**config.mk**
```make
export PLATFORM = asap7
export DESIGN_NAME = uart_tx_frame
export DESIGN_NICKNAME = d
export VERILOG_FILES = /design/src/rtl/uart_pkg.sv /design/src/rtl/uart_tx_serializer.sv /design/src/rtl/uart_tx_frame.sv
export SDC_FILE = /design/constraint.sdc
export NUM_CORES = 1
export LEC_CHECK = 0
export BUFFER_PORTS_ARGS = -buffer_cell BUFx4_ASAP7_75t_R
export CAP_MARGIN = 10
export CORE_UTILIZATION = 41
export CORNER = TC
export DETAILED_ROUTE_END_ITERATION = 10
export SETUP_SLACK_MARGIN = 20.0
export SLEW_MARGIN = 20
export SYNTH_ARGS = -nofsm -noshare
export SYNTH_HDL_FRONTEND = slang
export SYNTH_SLANG_ARGS = --single-unit
```
**constraint.sdc**
```tcl
# times in ps, capacitances in fF
create_clock -name clk1 -period 560 [get_ports clk1]
set_input_delay 28 -clock clk1 [delete_from_list [all_inputs] [get_ports clk1]]
set_output_delay 28 -clock clk1 [all_outputs]
set_load 3 [all_outputs]
```
**src/rtl/uart_pkg.sv**
```systemverilog
// Shared UART definitions: state encoding, default payload width and line idle level.
// The receiver imports the same package so both ends agree on these values.
package uart_pkg;

    // Default payload width in bits.
    localparam int DATA_W_DEF = 8;

    // Level of the serial line when nothing is being sent; also the stop bit level.
    localparam logic IDLE_LEVEL = 1'b1;

    // Binary state encoding. Plain constants rather than an enum so older
    // code that compares against raw 3-bit values keeps working.
    typedef logic [2:0] uart_state_t;

    localparam uart_state_t ST_IDLE   = 3'd0;
    localparam uart_state_t ST_START  = 3'd1;
    localparam uart_state_t ST_DATA   = 3'd2;
    localparam uart_state_t ST_PARITY = 3'd3;
    localparam uart_state_t ST_STOP   = 3'd4;

endpackage

```
**src/rtl/uart_tx_serializer.sv**
```systemverilog
// Payload shift register plus bit counter for the UART transmitter.
// load captures a new byte and clears the counter; each shift moves the
// register one place towards the LSB and advances the counter, which stops
// at DATA_W-1. done flags the last payload bit; ser_bit is the current LSB.
module uart_tx_serializer
    import uart_pkg::*;
#(
    parameter int DATA_W = DATA_W_DEF
) (
    input  logic              clk1,
    input  logic              rst,
    input  logic              load,
    input  logic [DATA_W-1:0] load_data,
    input  logic              shift,
    output logic              done,
    output logic              ser_bit
);

    localparam int CNT_W = (DATA_W > 1) ? $clog2(DATA_W) : 1;
    localparam logic [CNT_W-1:0] CNT_LAST = CNT_W'(DATA_W - 1);

    logic [DATA_W-1:0] shreg_q;
    logic [DATA_W-1:0] shreg_d;
    logic [DATA_W-1:0] shifted;
    logic [CNT_W-1:0]  cnt_q;
    logic [CNT_W-1:0]  cnt_d;

    // Right-shift network: every bit takes its upper neighbour, the MSB fills with 0.
    genvar gi;
    generate
        for (gi = 0; gi < DATA_W; gi++) begin : g_shift
            if (gi == DATA_W - 1) begin : g_msb
                assign shifted[gi] = 1'b0;
            end else begin : g_mid
                assign shifted[gi] = shreg_q[gi + 1];
            end
        end
    endgenerate

    // Next-state logic: load wins over shift; the counter saturates at the last bit.
    always_comb begin
        shreg_d = shreg_q;
        cnt_d   = cnt_q;
        if (load) begin
            shreg_d = load_data;
            cnt_d   = '0;
        end else if (shift) begin
            shreg_d = shifted;
            if (cnt_q != CNT_LAST) begin
                cnt_d = cnt_q + CNT_W'(1);
            end
        end
    end

    // Register update with asynchronous clear.
    always_ff @(posedge clk1 or negedge rst) begin
        if (!rst) begin
            shreg_q <= '0;
            cnt_q   <= '0;
        end else begin
            shreg_q <= shreg_d;
            cnt_q   <= cnt_d;
        end
    end

    assign done    = (cnt_q == CNT_LAST);
    assign ser_bit = shreg_q[0];

endmodule

```
**src/rtl/uart_tx_frame.sv**
```systemverilog
// UART transmit framer: accepts a byte on data_valid & ready and sends
// start bit, DATA_W payload bits LSB first, optional parity bit and stop bit.
// tx_out and busy are registered from the current state, so the line lags
// the FSM by one cycle: the start bit appears one cycle after the FSM
// enters START, and a byte accepted in STOP follows the stop bit directly.
module uart_tx_frame
    import uart_pkg::*;
#(
    parameter int DATA_W = DATA_W_DEF
) (
    input  logic              clk1,
    input  logic              rst,
    input  logic [DATA_W-1:0] p_data,
    input  logic              data_valid,
    input  logic              par_en,
    input  logic              parity,
    output logic              ready,
    output logic              busy,
    output logic [DATA_W-1:0] calc_data,
    output logic              calc_en,
    output logic              tx_out
);

    uart_state_t       state_q;
    uart_state_t       state_d;
    logic              par_en_q;
    logic              par_en_d;
    logic [DATA_W-1:0] calc_data_q;
    logic [DATA_W-1:0] calc_data_d;
    logic              calc_en_q;
    logic              calc_en_d;
    logic              tx_out_q;
    logic              tx_out_d;
    logic              busy_q;
    logic              busy_d;

    logic              accept;
    logic              ser_done;
    logic              ser_bit;
    logic              ser_shift;

    uart_tx_serializer #(
        .DATA_W (DATA_W)
    ) u_serializer (
        .clk1      (clk1),
        .rst       (rst),
        .load      (accept),
        .load_data (p_data),
        .shift     (ser_shift),
        .done      (ser_done),
        .ser_bit   (ser_bit)
    );

    // A new byte can be taken while idle or while the stop bit is being set up.
    always_comb begin
        ready = (state_q == ST_IDLE) || (state_q == ST_STOP);
    end

    assign accept    = data_valid & ready;
    assign ser_shift = (state_q == ST_DATA);

    // Frame sequencing: IDLE -> START -> DATA x DATA_W -> [PARITY] -> STOP.
    always_comb begin
        state_d = state_q;
        case (state_q)
            ST_IDLE: begin
                if (accept) begin
                    state_d = ST_START;
                end
            end
            ST_START: begin
                state_d = ST_DATA;
            end
            ST_DATA: begin
                if (ser_done) begin
                    state_d = par_en_q ? ST_PARITY : ST_STOP;
                end
            end
            ST_PARITY: begin
                state_d = ST_STOP;
            end
            ST_STOP: begin
                state_d = accept ? ST_START : ST_IDLE;
            end
            default: begin
                state_d = ST_IDLE;
            end
        endcase
    end

    // Byte capture, parity-calculator handshake and line/busy values for the next cycle.
    always_comb begin
        par_en_d    = par_en_q;
        calc_data_d = calc_data_q;
        calc_en_d   = accept;
        if (accept) begin
            par_en_d    = par_en;
            calc_data_d = p_data;
        end

        busy_d = (state_q != ST_IDLE);

        case (state_q)
            ST_START:  tx_out_d = 1'b0;
            ST_DATA:   tx_out_d = ser_bit;
            ST_PARITY: tx_out_d = parity;
            default:   tx_out_d = IDLE_LEVEL;
        endcase
    end

    // State and output registers; reset drops the frame and returns the line to idle.
    always_ff @(posedge clk1 or negedge rst) begin
        if (!rst) begin
            state_q     <= ST_IDLE;
            par_en_q    <= 1'b0;
            calc_data_q <= '0;
            calc_en_q   <= 1'b0;
            tx_out_q    <= IDLE_LEVEL;
            busy_q      <= 1'b0;
        end else begin
            state_q     <= state_d;
            par_en_q    <= par_en_d;
            calc_data_q <= calc_data_d;
            calc_en_q   <= calc_en_d;
            tx_out_q    <= tx_out_d;
            busy_q      <= busy_d;
        end
    end

    assign calc_data = calc_data_q;
    assign calc_en   = calc_en_q;
    assign tx_out    = tx_out_q;
    assign busy      = busy_q;

endmodule

```
==> metrics, run 1 <==
status=finished clean; CP Launch Type=flip-flop; final setup TNS=0 ps; M3 usage=0.1040; Ports=25; # hold bufs at CTS=5; GR Overflow Total=0; Routed WL=314 um; Max Slew Vio Count=0; Post-Layout Inst Area=22.99 sq um; RSZ-0062 raised after global routing=no; maxcap violations=0; largest net degree at the start of global routing=26; final hold slack=4.758 ps; Max Clock Skew=4.878 ps; Setup CP Type=reg -> reg; vias in the first global route=1174; # setup viols final=0; nets=186; Power Density=11670 nW/um^2; final hold vios=0; layout cell share with drive strength beyond 1=0.3216; Most used DFF post-synth=DFFASRHQNx1; clock root buffer=BUFx2; # Post-CTS Setup Buffers=0; Cell Area, Synth=18.14 sq um; async set-reset flop share out of synthesis=1.000; DP HPWL=230.9 um; Routed wire per std cell=1.434 um; headroom to the max-slew limit=0.6376; fin crit period=265.7 ps; Worst EP required=594 ps; leakage=14.34 nW; H-Tree Depth=1; Vias/cell=5.498; CTS tree=built; Rows=24; die width=8.651 um; Die Area=74.84 sq um; PostCTS Resize Cnt=0; Remaining DRCs=0; CTS sink count=26; Post-DRT Antenna Nets=0; TritonRoute pass-1 iters=2; Synth-to-Final Area Change=26.77%; Power, Total=268.3 uW; Placer Congestion=0.4851; fillers=241; Skew-Pair Late Insertion Delay=50 ps; Starting Density=0.4249; Ys Warns=1; Worst Path Max Fanout=13; worst slew pin tran=116.0 ps; Tightest Hold Check Type=in -> reg; VDD IR max=0.001891 V; Die Ht=8.651 um; GR peak layer=M2; Cells after Synth=118; crit path DAT=300 ps; IO Port Bufs=24; Util after Layout=0.5386; Iter 0 DRT Violations=10; Global Route Usage Sum=0.05506; CTS buffer count=3; antenna cell count=0; placed cell areas=22.34 sq um; synth unique cells=26; vias post-DR=1204; M4 Use GR=0.01905; first-pass GRT wire length=527 um; sequential share of the synthesized area=0.5434; Final Cycle Share=0.4745; clock slew at reported path FFs=42 ps; Core ar.=42.69 sq um; M2 Use GR=0.1240; critical path capture point type=flip-flop; Bufs on Longest Clock Path=2; Max Freq=3.764 GHz; flops & latches, synth=26; Synth Area per Inst=0.1537 sq um
sequential cells by signal, indices dropped and copies added, names as in the netlist:
register	flops
busy	1
calc_data	8
calc_en	1
par_en_q	1
state_q	3
tx_out	1
u_serializer.cnt_q	3
u_serializer.shreg_q	8
worst max-delay path, cell delays in order (launching register included):
cell         delay [ps]
DFFASRHQNx1          90
INVx1                27
OR3x1                67
OA21x2               40
AO32x1               25
cell usage in the layout (no fill, tap or decap), types with 3 or more instances in the layout:
| master | count |
|---|---|
| BUFx2 | 9 |
| AOI21x1 | 6 |
| INVx1 | 19 |
| OR2x2 | 3 |
| TIEHIx1 | 26 |
| BUFx4 | 24 |
| AO32x2 | 3 |
| NAND2x1 | 9 |
| AO21x1 | 14 |
| OA21x2 | 5 |
| AND2x2 | 7 |
| DFFASRHQNx1 | 26 |
| OR3x1 | 3 |
| AND3x1 | 5 |
| OAI21x1 | 3 |
through the flow:
step	setup WS, ps	cells
6_report	294.3	219
5_1_grt	284.5	219
4_1_cts	295.3	218
3_5_place_dp	299.3	210
3_3_place_gp	307.2	210
2_1_floorplan	335.9	143
layout make-up:
class	instances	area, sq um	share of cell area
inverters	20	0.9331	0.04058
well taps	48	1.400	0.06087
flip-flops and latches	26	9.856	0.4287
clock buffers	3	0.2187	0.009512
repair buffers	30	2.887	0.1256
tie cells	26	1.137	0.04946
multi-input cells	66	6.561	0.2854
layer usage:
layer / vias up / wire, um
M1: 464 / -
M2: 669 / 130
M3: 55 / 143
M4: 16 / 26
M5: 0 / 13
M6: 0 / 0
M7: - / 0
cell families after synthesis:
family	synth area share
compound gates	0.1977
simple gates	0.1640
flops	0.5434
buf+inv	0.09244
other cells	0.002412
synthesized netlist by cell type, types with 2 or more instances:
cell type,count,area [sq um]
AND2x2,7,0.6124
AND3x1,5,0.4374
AO21x1,14,1.225
AO32x2,3,0.3937
AOI21x1,6,0.6998
BUFx6f,2,0.2916
DFFASRHQNx1,26,9.856
INVx1,19,0.8311
NAND2x1,9,0.7873
OA21x2,5,0.5103
OAI21x1,3,0.3499
OR2x2,3,0.2624
OR3x1,3,0.2624
power breakdown:
| group | internal, mW | total (mW) | switching [mW] |
|---|---|---|---|
| combinational | 0.0688 | 0.138 | 0.0687 |
| clock | 0.00564 | 0.0211 | 0.0155 |
| sequential | 0.0906 | 0.110 | 0.0191 |
path summary, 6_finish.rpt:
kind,to,from,cells past startpoint,slack [ps]
min,u_serializer.shreg_q[2],p_data[2],2,5
min in group asynchronous,tx_out,rst,4,13
max in group asynchronous,u_serializer.cnt_q[2],rst,5,469
max reg2reg,u_serializer.shreg_q[6],state_q[0],4,294
min reg2reg,busy,state_q[2],1,65
max,u_serializer.shreg_q[6],state_q[0],4,294
(Power assumes the default switching activity.)
==> run 2: changes to the inputs <==
- PLACE_DENSITY: unset -> 0.65
- clock period: 560 -> 230 ps (I/O delays scaled with it)
==> metrics, run 2 (synthesized netlist as in run 1, its figures left out) <==
final hold vios=0; vias post-DR=1325; Hold EP=u_serializer.shreg_q[2]; Die Ht=8.651 um; Routed wire per std cell=1.355 um; Bufs on Longest Clock Path=2; Remaining DRCs=0; Starting Density=0.4249; Die Area=74.84 sq um; Max Slew Vio Count=0; antenna cell count=0; Ports=25; clock slew at reported path FFs=44 ps; largest net degree at the start of global routing=27; Skew-Pair Late Insertion Delay=50 ps; worst r2r dst=u_serializer.shreg_q[2]; Post-Layout Inst Area=25.75 sq um; first-pass GRT wire length=577 um; CTS sink count=26; TritonRoute pass-1 iters=2; Tightest Hold Check Type=in -> reg; Worst Path Max Fanout=8; Final Cycle Share=0.9472; Worst EP required=266 ps; Placer Congestion=0.5111; vias in the first global route=1349; cell count of the worst hold path=3; GR Overflow Total=0; Post-DRT Antenna Nets=0; Reg2Reg Depth=5; status=finished clean; DP HPWL=244.9 um; IO Port Bufs=24; Max Freq=4.590 GHz; Core ar.=42.69 sq um; # setup viols final=0; RSZ-0062 raised after global routing=yes; headroom to the max-slew limit=0.6504; CTS tree=built; CP Launch Type=flip-flop; nets=211; placed cell areas=23.11 sq um; Routed WL=332 um; Global Route Usage Sum=0.05894; maxcap violations=0; layout cell share with drive strength beyond 1=0.4264; Power Density=28750 nW/um^2; VDD IR max=0.005109 V; Iter 0 DRT Violations=56; crit path DAT=254 ps; setup ws final=12.14 ps; Vias/cell=5.408; final setup TNS=0 ps; Util after Layout=0.6031; setup slack, reg-to-reg=12 ps; leakage=18.16 nW; CTS buffer count=3; Max Clock Skew=4.980 ps; fin crit period=217.9 ps; H-Tree Depth=1; Setup CP Type=reg -> reg; die width=8.651 um; Synth-to-Final Area Change=41.96%; Rows=24; commonest non-fill, non-tap cells in the layout=26 x DFFASRHQNx1, 26 x TIEHIx1, 24 x BUFx4, 18 x BUFx2, 17 x INVx1; Critical R2R Launch=state_q[0]; clock root buffer=BUFx2; Place WS=7.501 ps; critical path capture point type=flip-flop; Hold Startpoint=p_data[2]; worst slew pin tran=111.9 ps
==> run 2: worst max path at each step <==
stage / startpoint / end / slack, ps / depth (start not counted)
after floorplan: state_q[1] / u_serializer.shreg_q[1] / 7 / 6
after global placement: state_q[0] / u_serializer.shreg_q[0] / 17 / 5
after detailed placement: state_q[0] / u_serializer.shreg_q[2] / 8 / 5
after CTS: state_q[1] / u_serializer.shreg_q[2] / 13 / 5
after global routing: state_q[1] / u_serializer.shreg_q[2] / 6 / 5
final: state_q[0] / u_serializer.shreg_q[2] / 12 / 5
==> run 2: report_power, final <==
part | total, mW | internal [mW] | switching, mW
clock network | 0.0673 | 0.0282 | 0.0392
registers | 0.262 | 0.220 | 0.0411
logic | 0.411 | 0.217 | 0.194
==> run 2: area by class of cell <==
type,count,area [sq um]
sequential,26,9.856
inverter,20,0.9623
tap,48,1.400
clock buffer,4,0.3937
tie,26,1.137
fill,228,16.94
timing repair inverter,2,0.1458
timing repair buffer,53,4.884
multi-input combinational,66,6.969
==> run 2: timing repair <==
action                                 in CTS  in global routing
hold buffers                               15                  0
setup buffers                               4                  2
endpoints found under the hold margin      44                  0
setup endpoints to repair                  18                 22
gates cloned                                2                  0
pin swaps                                   3                  4
gates resized for setup                     6                  6
==> run 2: per-stage QoR <==
step           std cells  power (mW)  hold WS [ps]
4_1_cts              243      0.7325         4.258
2_1_floorplan        143      0.5479        -15.17
5_1_grt              245      0.7667         3.232
6_report             245      0.7402         5.357
3_3_place_gp         218      0.6300         25.69
3_5_place_dp         218      0.6376         26.11
==> run 2: worst max-delay path, cell delays in order, from the launching register on <==
cell and delay [ps]:
DFFASRHQNx1 76, AND2x6 35, NAND2x2 29, INVx5 18, AOI21x1 16, AO32x2 28
==> run 2: layer usage <==
metal | vias to the layer above | routed length, um | GRT usage
M1 | 515 | - | -
M2 | 734 | 129 | 0.1248
M3 | 56 | 171 | 0.1212
M4 | 20 | 18 | 0.02014
M5 | 0 | 13 | 0.02052
M6 | 0 | 0 | 0
M7 | - | 0 | 0
